<file path="src/rtl/mem_pkg.sv">
// Shared memory-subsystem definitions: geometry,
// DMA state encoding and command mode constants.
package mem_pkg;

  localparam int ADDR_W    = 15;
  localparam int DATA_W    = 8;
  localparam int MEM_BYTES = 32768;
  localparam int LEN_W     = ADDR_W + 1;

  typedef enum logic [2:0] {
    S_IDLE,
    S_RD,
    S_WR,
    S_FILL,
    S_DONE
  } dma_state_t;

  localparam logic MODE_COPY = 1'b0;
  localparam logic MODE_FILL = 1'b1;

  // Byte counts larger than the memory saturate
  function automatic logic [LEN_W-1:0] clamp_len(
    input logic [LEN_W-1:0] l
  );
    if (l > LEN_W'(MEM_BYTES))
      return LEN_W'(MEM_BYTES);
    return l;
  endfunction

endpackage

</file>
<file path="src/rtl/mem_dma_engine.sv">
// Copy/fill bus master for the 32 KB memory,
// driving the memory port one byte per access.
module mem_dma_engine #(
  parameter int ADDR_W = 15,
  parameter int DATA_W = 8
) (
  input  logic              clk,
  input  logic              rst,
  input  logic              start,
  input  logic              mode,
  input  logic [ADDR_W-1:0] src,
  input  logic [ADDR_W-1:0] dst,
  input  logic [ADDR_W:0]   len,
  input  logic [DATA_W-1:0] fill_val,
  output logic              busy,
  output logic              done,
  output logic [ADDR_W-1:0] mem_addr,
  output logic [DATA_W-1:0] mem_wdata,
  output logic              mem_we,
  input  logic [DATA_W-1:0] mem_rdata
);
  import mem_pkg::*;

  dma_state_t        state_q;
  logic [ADDR_W-1:0] src_q;
  logic [ADDR_W-1:0] dst_q;
  logic [ADDR_W:0]   len_q;
  logic [ADDR_W:0]   i_q;
  logic [ADDR_W:0]   i_d;
  logic [DATA_W-1:0] fill_q;
  logic [ADDR_W-1:0] addr_q;
  logic [ADDR_W-1:0] off;

  assign i_d = i_q + 1'b1;
  assign off = i_q[ADDR_W-1:0];

  // Command FSM; mode is carried by RD/WR vs FILL
  always_ff @(posedge clk) begin
    if (rst) begin
      state_q <= S_IDLE;
      src_q   <= '0;
      dst_q   <= '0;
      len_q   <= '0;
      i_q     <= '0;
      fill_q  <= '0;
      addr_q  <= '0;
    end else begin
      addr_q <= mem_addr;
      unique case (state_q)
        S_IDLE: begin
          if (start) begin
            src_q  <= src;
            dst_q  <= dst;
            len_q  <= clamp_len(len);
            fill_q <= fill_val;
            i_q    <= '0;
            if (len == '0)
              state_q <= S_DONE;
            else if (mode == MODE_FILL)
              state_q <= S_FILL;
            else
              state_q <= S_RD;
          end
        end
        S_RD: state_q <= S_WR;
        S_WR, S_FILL: begin
          i_q <= i_d;
          if (i_d == len_q)
            state_q <= S_DONE;
          else if (state_q == S_WR)
            state_q <= S_RD;
        end
        S_DONE: state_q <= S_IDLE;
        default: state_q <= S_IDLE;
      endcase
    end
  end

  // Memory port and status decode from state
  always_comb begin
    mem_addr  = addr_q;
    mem_wdata = '0;
    mem_we    = 1'b0;
    busy      = 1'b0;
    done      = 1'b0;
    unique case (state_q)
      S_RD: begin
        mem_addr = src_q + off;
        busy     = 1'b1;
      end
      S_WR: begin
        mem_addr  = dst_q + off;
        mem_wdata = mem_rdata;
        mem_we    = 1'b1;
        busy      = 1'b1;
      end
      S_FILL: begin
        mem_addr  = dst_q + off;
        mem_wdata = fill_q;
        mem_we    = 1'b1;
        busy      = 1'b1;
      end
      S_DONE: done = 1'b1;
      default: ;
    endcase
  end

endmodule

</file>
<file path="config.mk">
export PLATFORM = asap7
export DESIGN_NAME = mem_dma_engine
export DESIGN_NICKNAME = d
export VERILOG_FILES = /design/src/rtl/mem_pkg.sv /design/src/rtl/mem_dma_engine.sv
export SDC_FILE = /design/constraint.sdc
export NUM_CORES = 1
export LEC_CHECK = 0
export CAP_MARGIN = 20
export CORE_ASPECT_RATIO = 1.5
export CORE_MARGIN = 1
export CORE_UTILIZATION = 60
export CORNER = WC
export CTS_CLUSTER_SIZE = 40
export DETAILED_ROUTE_END_ITERATION = 12
export DONT_BUFFER_PORTS = 1
export PLACE_DENSITY = 0.79
export SLEW_MARGIN = 20
export SYNTH_ARGS = -nofsm -noshare
export SYNTH_HDL_FRONTEND = slang
export SYNTH_SLANG_ARGS = --single-unit
</file>
<file path="constraint.sdc">
# times in ps, capacitances in fF
create_clock -name clk -period 1200 [get_ports clk]
set_clock_uncertainty 10 [all_clocks]
set_input_delay 240 -clock clk [delete_from_list [all_inputs] [get_ports clk]]
set_output_delay 240 -clock clk [all_outputs]
set_load 5 [all_outputs]
</file>
---- Word-level counts from Yosys, hierarchy flattened ----
Index checks and enable logic that the tools add are counted.
storage, ports and cells
  register bits ........................... 88
  latch bits .............................. 0
  RAM bits ................................ 0
  bits in read-only memories .............. 0
  bits of input ports ..................... 66
  output and inout bits ................... 26
  word-level logic and storage cells ...... 45
  memories ................................ 0
cells by class
  add/sub/neg operators ................... 3
  multiply operators ...................... 0
  div/mod/pow operators ................... 0
  $lt $le $gt $ge ......................... 1
  equality and inequality tests ........... 7
  shift-type cells ........................ 0
  mux-type cells .......................... 19
  bitwise logic cells ..................... 0
  reduce and logical (&&, ||, !) cells .... 8
operators with widths
  operator               number
  $mux 16                3
  $pmux 16 s2            1
  $add 15x15->15         2
  $pmux 15 s2            1
  $add 16x1->16 const B  1
  $eq 16x16->1           1
  $gt 16x16->1 const B   1
  $logic_not 16->1       1
  $pmux 8 s2             1
  $mux 3                 4
  $pmux 3 s3             1
  $mux 1                 7
  $eq 3x2->1 const B     2
  $reduce_and 2->1       3
  $eq 3x1->1 const B     1
  $eq 3x3->1 const B     1
  $logic_not 3->1        1
  $ne 3x1->1 const B     1
  $reduce_or 3->1        1
  $mux 2                 1
  $ne 2x2->1 const B     1
  $reduce_bool 2->1      1
  $reduce_or 2->1        1

---- Longest topological paths before layout ----
Gate-level depths: netlist of the first run.
  depth after elaboration ................. 6
  depth in mapped cells ................... 16
  depth with buffers taken out ............ 12

---- Worst setup path before layout of the first run ----
OpenSTA, ideal clock, no wires.
  path kind ............................... register to output
  from .................................... reg state_q[2]
  to ...................................... out mem_addr[10]
  arrival ................................. 727.9 ps
  required time ........................... 950.0 ps
  slack ................................... 222.1 ps
  cell stages (with the launch flop) ...... 16
  path buffers ............................ 3
  cell sequence ........................... DFFHQNx1 > BUFx3 > AND2x2 > BUFx2 > BUFx2 > AND3x1 > AO21x1 > NOR2x1 > FAx1 > OA211x2 > OR3x1 > AO31x2 > OA221x2 > OA21x2 > XNOR2x2 > OA21x2
on the way
  longest elaborated chain between the ends .. 3
  elaborated cells between the ends (all ways) .. 5
  those cells by class .................... eq/ne: 3; mux: 1; reduce/logical: 1
RTL lines
  what                              RTL line              source
  start, declared                   mem_dma_engine.sv:24  dma_state_t state_q;
  start signal, assigned            mem_dma_engine.sv:40  state_q <= S_IDLE;
  start signal, assigned            mem_dma_engine.sv:58  state_q <= S_DONE;
  start signal, assigned            mem_dma_engine.sv:60  state_q <= S_FILL;
  $eq 3x2->1                        mem_dma_engine.sv:86  unique case (state_q)
  $reduce_or 2->1 (no source line)  -
  $pmux 15 s2 *                     mem_dma_engine.sv:86
  end, declared                     mem_dma_engine.sv:17  output logic [ADDR_W-1:0] mem_addr,
Every way passes the cells marked *; elsewhere a longest branch is shown, timed or not.

---- Final worst setup path of the first run ----
  from .................................... reg state_q[1]
  to ...................................... out mem_addr[10]
Same word-level chain as after synthesis.

==> run metrics, run 1 <==
status complete, no violations; Setup Crit Path Kind reg2out; Top-Level Pins between 90 and 100; max_cap viols 0; CTS Sinks slightly below 90; final setup fails 0; DRC 0; FMAX 884 MHz; Tmin final 1132 ps; routed via count 5941; top cell type's share of synthesized area 0.292; synthesized area per cell about 0.12 sq um; largest net degree at the start of global routing 81; R2R depth 12; Via density 7.97; Yosys top cell by area DFFHQNx1; Min-Delay Path Class reg2reg; slowest CP cell DFFHQNx1; VDD IR max between 0.8 and 0.9 mV; CP Capture Point mem_addr[10]; period utilisation layout 0.943; startpoint type of the worst setup path register; Initial Util 0.613; syn nets 787; vias in the first global route around 5700; initial drt markers 210; CTS clock-pin slew for the worst setup and hold paths between 40 and 50 ps; FFs w/ async S/R, synth 0; Non-Filler Instances 745; Post-Syn Area 87.8 sq um; DP Wirelength approximately 1300 um; DP Cell Count 730; top-count cell post-synth BUFx2; cell count after synthesis 720; Worst path max stage delay 130 ps; PwrDens 2360 nW/um^2; Synth area leaders DFFHQNx1, OA211x2, BUFx2, NAND2x1, XNOR2x2; flop2flop setup slack 393 ps; CTS root buffer BUFx4; yosys warns 1; total grt overflow 0; Worst Path Buf+Inv 1; number of post-CTS setup repair buffers 0; WP data arrival 882 ps; reg2reg end addr_q[10]; Setup crit end kind output pin; hold-fix buffers at CTS 0; post-synthesis sequential area ratio 0.292; number of port buffers 0; FILL cells 775; Final Hold Fails 0; Max Slew Vio Count 0; Lkg Pwr ~1000 nW; Post-synth top cells BUFx2, DFFHQNx1, OA211x2; H-tree depth 3; cell family contributing the most delay on the critical path compound AO/OA/AOI/OAI gates; Rows 54; number of buffers created by CTS 9; Final ANT Viol Nets 0; Chip Height 16.8 um; CP Max Fanout 10; R2R Path Start state_q[1]; Die Area 200 sq um; setup TNS 0 ps; clock latency on the worst-skew pair just under 100 ps; first-pass detailed-route iteration total 3; Worst-Margin Slew 227 ps; Critical Path RT 950 ps; Critical Path Start state_q[1]; Post-synth top flop DFFHQNx1; antenna cells 0; unrepaired setup endpoints after global routing no; Final #Nets 700; CTS Buffer Depth 2; die width 11.9 um; Layout area overhead -2.36%; GRT Total Usage 0.105; post_cts resized 0; share of cells above drive strength 1 0.372; post-synthesis cell type count 36; Yosys reg bits 88; GPL Wtd Cong 0.609; Routed WL around 1700 um; drt wl/cell 2.26 um; Worst slew margin 0.290; first-pass GRT wire length 2690 um; Placeable Area about 140 sq um; CTS tree done; cell count along the critical path 12; CP cell instances INVx1 -> OR3x1 -> AO21x1 -> NOR2x1 -> FAx1 -> OA211x2 -> OR3x1 -> AO31x2 -> OA221x2 -> OA21x2 -> XNOR2x2 -> OA21x2
## cell type report
cell class	count	area, sq um	area share
Multi-Input combinational cell	485	52.6	0.614
Clock inverter	3	0.248	0.00289
Inverter	43	1.91	0.0223
Timing Repair Buffer	6	0.481	0.00561
Sequential cell	88	25.7	0.299
Clock buffer	12	1.68	0.0196
Tap cell	108	3.15	0.0367
## routing by layer
metal,wire (um),part of all wire,GRT usage
M2,569,0.34,0.215
M3,861,0.51,0.220
M4,166,0.099,0.0357
M5,87,0.052,0.0376
M6,0,0,0
M7,0,0,0
## worst min path at each step
stage	from	end	slack, ps	depth (start not counted)
3_5_place_dp	addr_q[6]	addr_q[6]	81	1
4_1_cts	addr_q[6]	addr_q[6]	82	1
6_report	addr_q[3]	addr_q[3]	81	1
2_1_floorplan	addr_q[3]	addr_q[3]	77	1
3_3_place_gp	addr_q[3]	addr_q[3]	79	1
5_1_grt	addr_q[3]	addr_q[3]	85	1
## cells in the final DEF (no fill, tap or decap), types with 2 or more instances in the layout
master,count
OAI22x1,2
MAJx2,4
NOR3x1,2
AOI211x1,4
AO22x1,9
OA22x2,2
AND2x2,27
OA31x2,4
AND3x1,31
INVx2,2
XNOR2x2,28
OA221x2,3
AOI22x1,2
DFFHQNx1,88
INVx3,2
BUFx2,5
OA211x2,66
OR2x2,24
NAND2x1,63
AND4x1,20
AOI21x1,18
XOR2x2,12
OA21x2,41
BUFx4,9
NOR2x1,31
OR4x1,15
OAI21x1,8
AO21x1,21
OR3x1,32
INVx1,41
AO211x2,2
OR5x1,8
## stage by stage
stage / utilization / hold WS, ps / power, mW / instance area (sq um) / setup slack [ps]
finish: 0.598 / 80.5 / 0.202 / 85.7 / 68.3
CTS: 0.598 / 81.9 / 0.202 / 85.7 / 74.4
detailed placement: 0.585 / 81.3 / 0.159 / 83.8 / 188
global placement: 0.585 / 79.1 / 0.158 / 83.8 / 203
floorplan: - / 77.2 / 0.159 / 87.8 / 222
global route: 0.598 / 85.0 / 0.208 / 85.7 / 41.9
## kinds of logic (layout without fill, tap and decap cells)
| group | after synthesis | after routing | share of synthesized area |
|---|---|---|---|
| compound gates | 185 | 185 | 0.252 |
| xor+xnor | 41 | 41 | 0.0751 |
| fa+ha+maj | 5 | 5 | 0.00830 |
| buf+inv | 147 | 64 | 0.109 |
| flops | 88 | 88 | 0.292 |
| simple gates | 254 | 254 | 0.264 |
## flip-flops by register name (all words and copies together), names as in the netlist
register,flops
addr_q,15
dst_q,15
fill_q,8
i_q,16
len_q,16
src_q,15
state_q,3
## power breakdown
group	switching [mW]	leakage [nW]	total (mW)	internal (mW)
Clock	0.0239	34.8	0.0459	0.0220
Sequential	0.00547	237	0.0842	0.0785
Combinational	0.0399	757	0.0718	0.0312
Total	0.0692	1030	0.202	0.132
Note: power is estimated with default switching activity, not from simulation.
==> inputs of run 2 (changes only) <==
Settings changed: CORE_UTILIZATION 60 to 59, PLACE_DENSITY 0.79 to 0.78.
Clock period 1200 ps to 1360 ps, I/O delays scaled along.
==> run 2 against run 1 <==
  * First-iteration DRC count is 35% lower
  * Sequential share of layout area hardly changed
  * Power is 12% lower
  * Wire length is 0.53% lower
  * Sequential power is 11% lower
  * Critical path depth stayed put
  * Combinational power is 12% lower
  * Via count is 1.9% lower
  * Flip-flop and latch count stayed put
  * Clock power is 15% lower
  * Critical path type unchanged
  * Largest power group unchanged
  * Highest routed layer unchanged
==> run metrics, run 2 (synthesis results as in run 1) <==
post_cts resized 0 (unchanged); Final #Nets 700 (unchanged); Flop pwr share 0.421 (+0.004); CTS tree done; Register Area 25.7 sq um (unchanged); max_cap viols 0 (unchanged); Final ANT Viol Nets 0 (unchanged); Max Slew Vio Count 0 (unchanged); Setup Crit Path Kind reg2out; wire length on M2 584 um (+2.6%); CP most frequent cell OA21x2; switching power 0.0602 mW (-13%); Setup crit end kind output pin; FMAX 837 MHz; number of post-CTS setup repair buffers 0 (unchanged); most frequent cells in the layout DFFHQNx1, OA211x2, NAND2x1; Clock Power Share 0.221 (-0.006); final core utilization 0.584 (-0.0140); Tmin final 1195 ps; CP Max Fanout 39 (+29); CTS clock-pin slew for the worst setup and hold paths 42 ps (about the same); number of port buffers 0 (unchanged); routed via count 5831 (-1.9%); Lkg Pwr 1030 nW (-0.23%); status complete, no violations; Int Power 0.116 mW (-12%); WP data arrival 913 ps (+31 ps); number of buffers created by CTS 9 (unchanged); Worst-Margin Slew 233 ps (+6.16 ps); CTS root buffer BUFx4; Critical Path Start state_q[0]; GRT Total Usage 0.101 (-0.00366); initial drt markers 137 (-35%); PwrDens 2070 nW/um^2 (-12%); largest net degree at the start of global routing 82 (+1.2%); switching share of power 0.340 (-0.00311); Min-Delay Path Class reg2reg; share of cells above drive strength 1 0.373 (+0.000984); slowest CP cell DFFHQNx1; FILL cells 780 (+0.65%); Routed WL 1680 um (-0.53%); hold-fix buffers at CTS 0 (unchanged); Initial Util 0.598 (-0.0144); Critical Path RT 1078 ps (+128 ps); biggest regs i_q: 16 flops, len_q: 16 flops; GPL Wtd Cong 0.589 (-3.3%); Multi-input gate area 52.6 sq um (unchanged); Worst slew margin 0.270 (-0.0192); period utilisation layout 0.879; flop2flop setup slack 521 ps (+128 ps); total grt overflow 0 (unchanged); leading cell type in the layout, fill and taps excluded DFFHQNx1; Rows 55 (+1.9%); first-pass detailed-route iteration total 4 (+1); drt wl/cell 2.24 um (-0.93%); Placeable Area 147 sq um (+2.4%); die width 12.0 um (+0.70%); unrepaired setup endpoints after global routing no; WL M3 853 um (-0.93%); M4 WL 147 um (-11%); Gate power share 0.357 (about the same); setup TNS 0 ps (unchanged); Final Hold Fails 0 (unchanged); CTS Sinks 88 (unchanged); Layout area overhead -2.34% (about the same); R2R Path Start state_q[0]; vias in the first global route 5558 (-2.2%); clock latency on the worst-skew pair 96 ps (about the same); DP Wirelength 1270 um (-1.7%); startpoint type of the worst setup path register; CTS Buffer Depth 2 (unchanged); CP cell instances INVx2 -> BUFx2 -> AND3x1 -> AOI21x1 -> FAx1 -> OA211x2 -> OR3x1 -> AO31x2 -> OA221x2 -> OA21x2 -> XNOR2x2 -> OA21x2; first-pass GRT wire length 2630 um (-2.4%); VDD IR max 0.988 mV (+18%); Top-Level Pins 92 (unchanged); Chip Height 16.9 um (+0.74%); Worst path max stage delay 181 ps (+51 ps); Worst Hold Launch addr_q[8]; DRC 0 (unchanged); Die Area 203 sq um (+1.4%); final setup fails 0 (unchanged); antenna cells 0 (unchanged); H-tree depth 3 (unchanged); Via density 7.80 (-2.2%)
## run 2: changes by cell type in the layout (fill, tap and decap cells not counted)
cell | previous run | this run
INVx5 | 1 | 0
BUFx10 | 1 | 0
BUFx2 | 5 | 8
BUFx4f | 1 | 2
INVx3 | 2 | 1
## run 2: worst max-delay path: cells and delay by family, from the launching register on
kind	cells	cell delay, ps
adders and majority gates	1	53
AOI/OAI and AO/OA	6	294
DFF	1	181
xor gates and xnor gates	1	42
buffers and inverters	2	141
and+or+nand+nor	2	99
## run 2: area by class of cell
| type | count | area share |
|---|---|---|
| sequential | 88 | 0.299 |
| tap | 110 | 0.0374 |
| clock buffer | 15 | 0.0211 |
| multi-input combinational | 485 | 0.614 |
| inverter | 43 | 0.0223 |
| timing repair buffer | 6 | 0.00561 |
| clock inverter | 1 | 0.000850 |
## run 2: layer usage
layer	GRT usage	part of all wire	up-vias
M1	-	-	2290
M2	0.206	0.35	3150
M3	0.212	0.51	314
M4	0.0351	0.088	77
M5	0.0378	0.054	0
M6	0	0	0
M7	0	0	-
## run 2: final timing paths
path	cells after the start	end
setup reg to reg	12	addr_q[10]
hold reg to reg	1	addr_q[8]
hold / removal	1	addr_q[8]
setup / recovery	12	mem_addr[10]
## run 2: metrics by stage
step	instances	hold WS (ps)	cell area, sq um	power [mW]	worst slack (ps)
finish	748	80.2	85.7	0.177	165
global route	748	83.2	85.7	0.182	137
CTS	748	80.5	85.7	0.178	170
detailed placement	732	79.6	83.9	0.140	280
global placement	732	79.0	83.9	0.139	296
floorplan	720	77.2	87.8	0.140	350
## run 2: power groups by stage
stage	clock, mW	sequential, mW	combinational [mW]
2_1_floorplan	0	0.0755	0.0647
3_3_place_gp	0	0.0771	0.0623
3_5_place_dp	0	0.0772	0.0631
4_1_cts	0.0396	0.0747	0.0633
5_1_grt	0.0414	0.0751	0.0660
6_report	0.0392	0.0747	0.0634
==> inputs of run 3 (changes only) <==
--- a/config.mk
+++ b/config.mk
@@ -15,2 +15,3 @@
 export DONT_BUFFER_PORTS = 1
+export GPL_TIMING_DRIVEN = 0
 export PLACE_DENSITY = 0.78
==> constraint.sdc (replaced) <==
# times in ps, capacitances in fF
create_clock -name clk -period 1360 [get_ports clk]
set_clock_uncertainty 10 [all_clocks]
set_input_delay 204 -clock clk [delete_from_list [all_inputs] [get_ports clk]]
set_output_delay 204 -clock clk [all_outputs]
set_load 5 [all_outputs]
==> run 3 against run 2 <==
  * Flip-flop and latch count unchanged
  * Critical path depth increased by 2
  * Clock power increased by 11%
  * Wire length increased by 15%
  * Fmax increased by 6.5%
  * Utilization increased by 5.0 points
  * Setup slack improved by 73 ps
  * Global-route usage increased by 1.5 points
  * Largest cell class unchanged
  * Highest routed layer unchanged
==> run metrics, run 3 (synthesis results as in run 1) <==
drt wl/cell 2.27 um (+1.2%); Setup crit end kind output pin; cell family contributing the most delay on the critical path buffers and inverters; CTS clock-pin slew for the worst setup and hold paths 44 ps (+2 ps); most frequent cells in the layout BUFx2, DFFHQNx1, OA211x2; startpoint type of the worst setup path register; PwrDens 2030 nW/um^2 (-1.7%); Routed WL 1920 um (+15%); Final #Nets 798 (+14%); Layout area overhead 6.08%; GRT Total Usage 0.116 (+0.0154); first-pass GRT wire length 2960 um (+13%); total grt overflow 0 (unchanged); VDD IR max 0.724 mV (-27%); Max Slew Vio Count 0 (unchanged); CTS tree done; number of port buffers 0 (unchanged); CP Max Fanout 10 (-74%); Hold WS 80.2 ps (+0.00350 ps); Critical Path RT 1146 ps (+68 ps); period utilisation layout 0.825 (-0.0539); M4 Track Usage GR 0.0418 (+0.00669); CTS root buffer BUFx4; first-pass detailed-route iteration total 4 (unchanged); Die Area 203 sq um (unchanged); CP most frequent cell BUFx2; die width 12.0 um (unchanged); GPL Wtd Cong 0.576 (-2.2%); reg2reg end addr_q[10]; Worst path max stage delay 96 ps (-85 ps); DP Wirelength 1540 um (+21%); share of cells above drive strength 1 0.454 (+0.0808); Int Power 0.124 mW (+6.7%); unrepaired setup endpoints after global routing no; Initial Util 0.598 (unchanged); FMAX 892 MHz (+6.5%); initial drt markers 160 (+17%); hold-fix buffers at CTS 0 (unchanged); number of post-CTS setup repair buffers 0 (unchanged); Final ANT Viol Nets 0 (unchanged); Final Hold Fails 0 (unchanged); Placeable Area 147 sq um (unchanged); antenna cells 0 (unchanged); Pwr Total 0.189 mW (+6.8%); routed via count 6466 (+11%); Chip Height 16.9 um (unchanged); R2R depth 15 (+3); Setup Crit Path Kind reg2out; Tmin final 1122 ps (-73.3 ps); Top-Level Pins 92 (unchanged); Worst Hold Launch addr_q[3]; leading cell type in the layout, fill and taps excluded BUFx2; flop2flop setup slack 510 ps (-12 ps); H-tree depth 3 (unchanged); Gate power share 0.381 (+0.024); Hold Crit Depth 1 (unchanged); max_cap viols 0 (unchanged); DRC 0 (unchanged); CP cell instances INVx1 -> BUFx2 -> BUFx2 -> BUFx2 -> AND3x1 -> AOI21x1 -> FAx1 -> AND4x1 -> OR3x1 -> AO31x2 -> OA221x2 -> OA21x2 -> XNOR2x2 -> OA21x2; final core utilization 0.635 (+0.0504); Lkg Pwr 1170 nW (+14%); switching share of power 0.340 (about the same); Min-Delay Path Class reg2reg; slowest CP cell DFFHQNx1; post_cts resized 0 (unchanged); Flop pwr share 0.389 (-0.032); busiest grt layer M3; CTS Buffer Depth 2 (unchanged); M3 usage 0.266 (+0.0542); R2R Path Start state_q[0]; biggest regs i_q: 16 flops, len_q: 16 flops; largest net degree at the start of global routing 15 (-82%); Worst slew margin 0.616 (+0.345); area post-placement 91.0 sq um (+8.5%); WP data arrival 908 ps (-5 ps); Worst-Margin Slew 123 ps (-110 ps); final setup fails 0 (unchanged); vias in the first global route 6144 (+11%); design area 93.1 sq um (+8.6%); Rows 55 (unchanged); status complete, no violations; Worst Path Buf+Inv 4 (+2); CTS Sinks 88 (unchanged); switching power 0.0644 mW (+6.9%); WHS Endpoint addr_q[3]; clock latency on the worst-skew pair 97 ps (about the same); number of buffers created by CTS 9 (unchanged); Via density 7.64 (-2.0%); M2 GRT Util 0.218 (+0.0121); setup TNS 0 ps (unchanged); Clock Power Share 0.230 (+0.009)
## run 3: cell types whose count changed in the layout (fill, tap and decap cells not counted), sizes merged
cell,previous run,this run
INV,44,45
BUF,21,118
## run 3: cell type report
| cell class | count | area (sq um) |
|---|---|---|
| Fill cell | 795 | 53.6 |
| Multi-Input combinational cell | 485 | 52.6 |
| Sequential cell | 88 | 25.7 |
| Buffer | 104 | 7.65 |
| Tap cell | 110 | 3.21 |
| Clock buffer | 14 | 1.95 |
| Inverter | 43 | 1.88 |
| Clock inverter | 2 | 0.175 |
## run 3: layer usage
metal  vias to the layer above  part of all wire  wire, um
M1                        2485                 -         -
M2                        3516              0.32       605
M3                         381              0.54      1040
M4                          84             0.097       186
M5                           0             0.042        81
M6                           0                 0         0
M7                           -                 0         0
## run 3: worst reg2reg max path: stages (launching register included)
cell and delay (ps):
DFFHQNx1 96, INVx1 41, BUFx2 60, BUFx2 71, BUFx2 72, AND3x1 54
AOI21x1 20, FAx1 69, AND4x1 63, OR3x1 31, AO31x2 40, OA221x2 46
OA21x2 42, XNOR2x2 56, OA211x2 48, BUFx2 30
## run 3: stage by stage
step | setup WS, ps | cells
finish | 238 | 846
global route | 211 | 846
CTS | 246 | 846
detailed placement | 357 | 830
global placement | 367 | 830
floorplan | 418 | 720
## run 3: worst max path at each step
stage / startpoint / end / slack (ps) / cells past startpoint
global route: state_q[0] / mem_addr[10] / 211 / 14
global placement: state_q[0] / mem_addr[10] / 367 / 14
floorplan: state_q[2] / mem_addr[10] / 418 / 15
detailed placement: state_q[0] / mem_addr[10] / 357 / 14
CTS: state_q[0] / mem_addr[10] / 246 / 14
finish: state_q[0] / mem_addr[10] / 238 / 14
## run 3: power groups by stage
stage | Combinational [mW] | Clock (mW) | Sequential [mW]
2_1_floorplan | 0.0647 | 0 | 0.0755
3_5_place_dp | 0.0719 | 0 | 0.0762
3_3_place_gp | 0.0708 | 0 | 0.0761
6_report | 0.0722 | 0.0435 | 0.0737
4_1_cts | 0.0721 | 0.0435 | 0.0737
5_1_grt | 0.0751 | 0.0452 | 0.0740
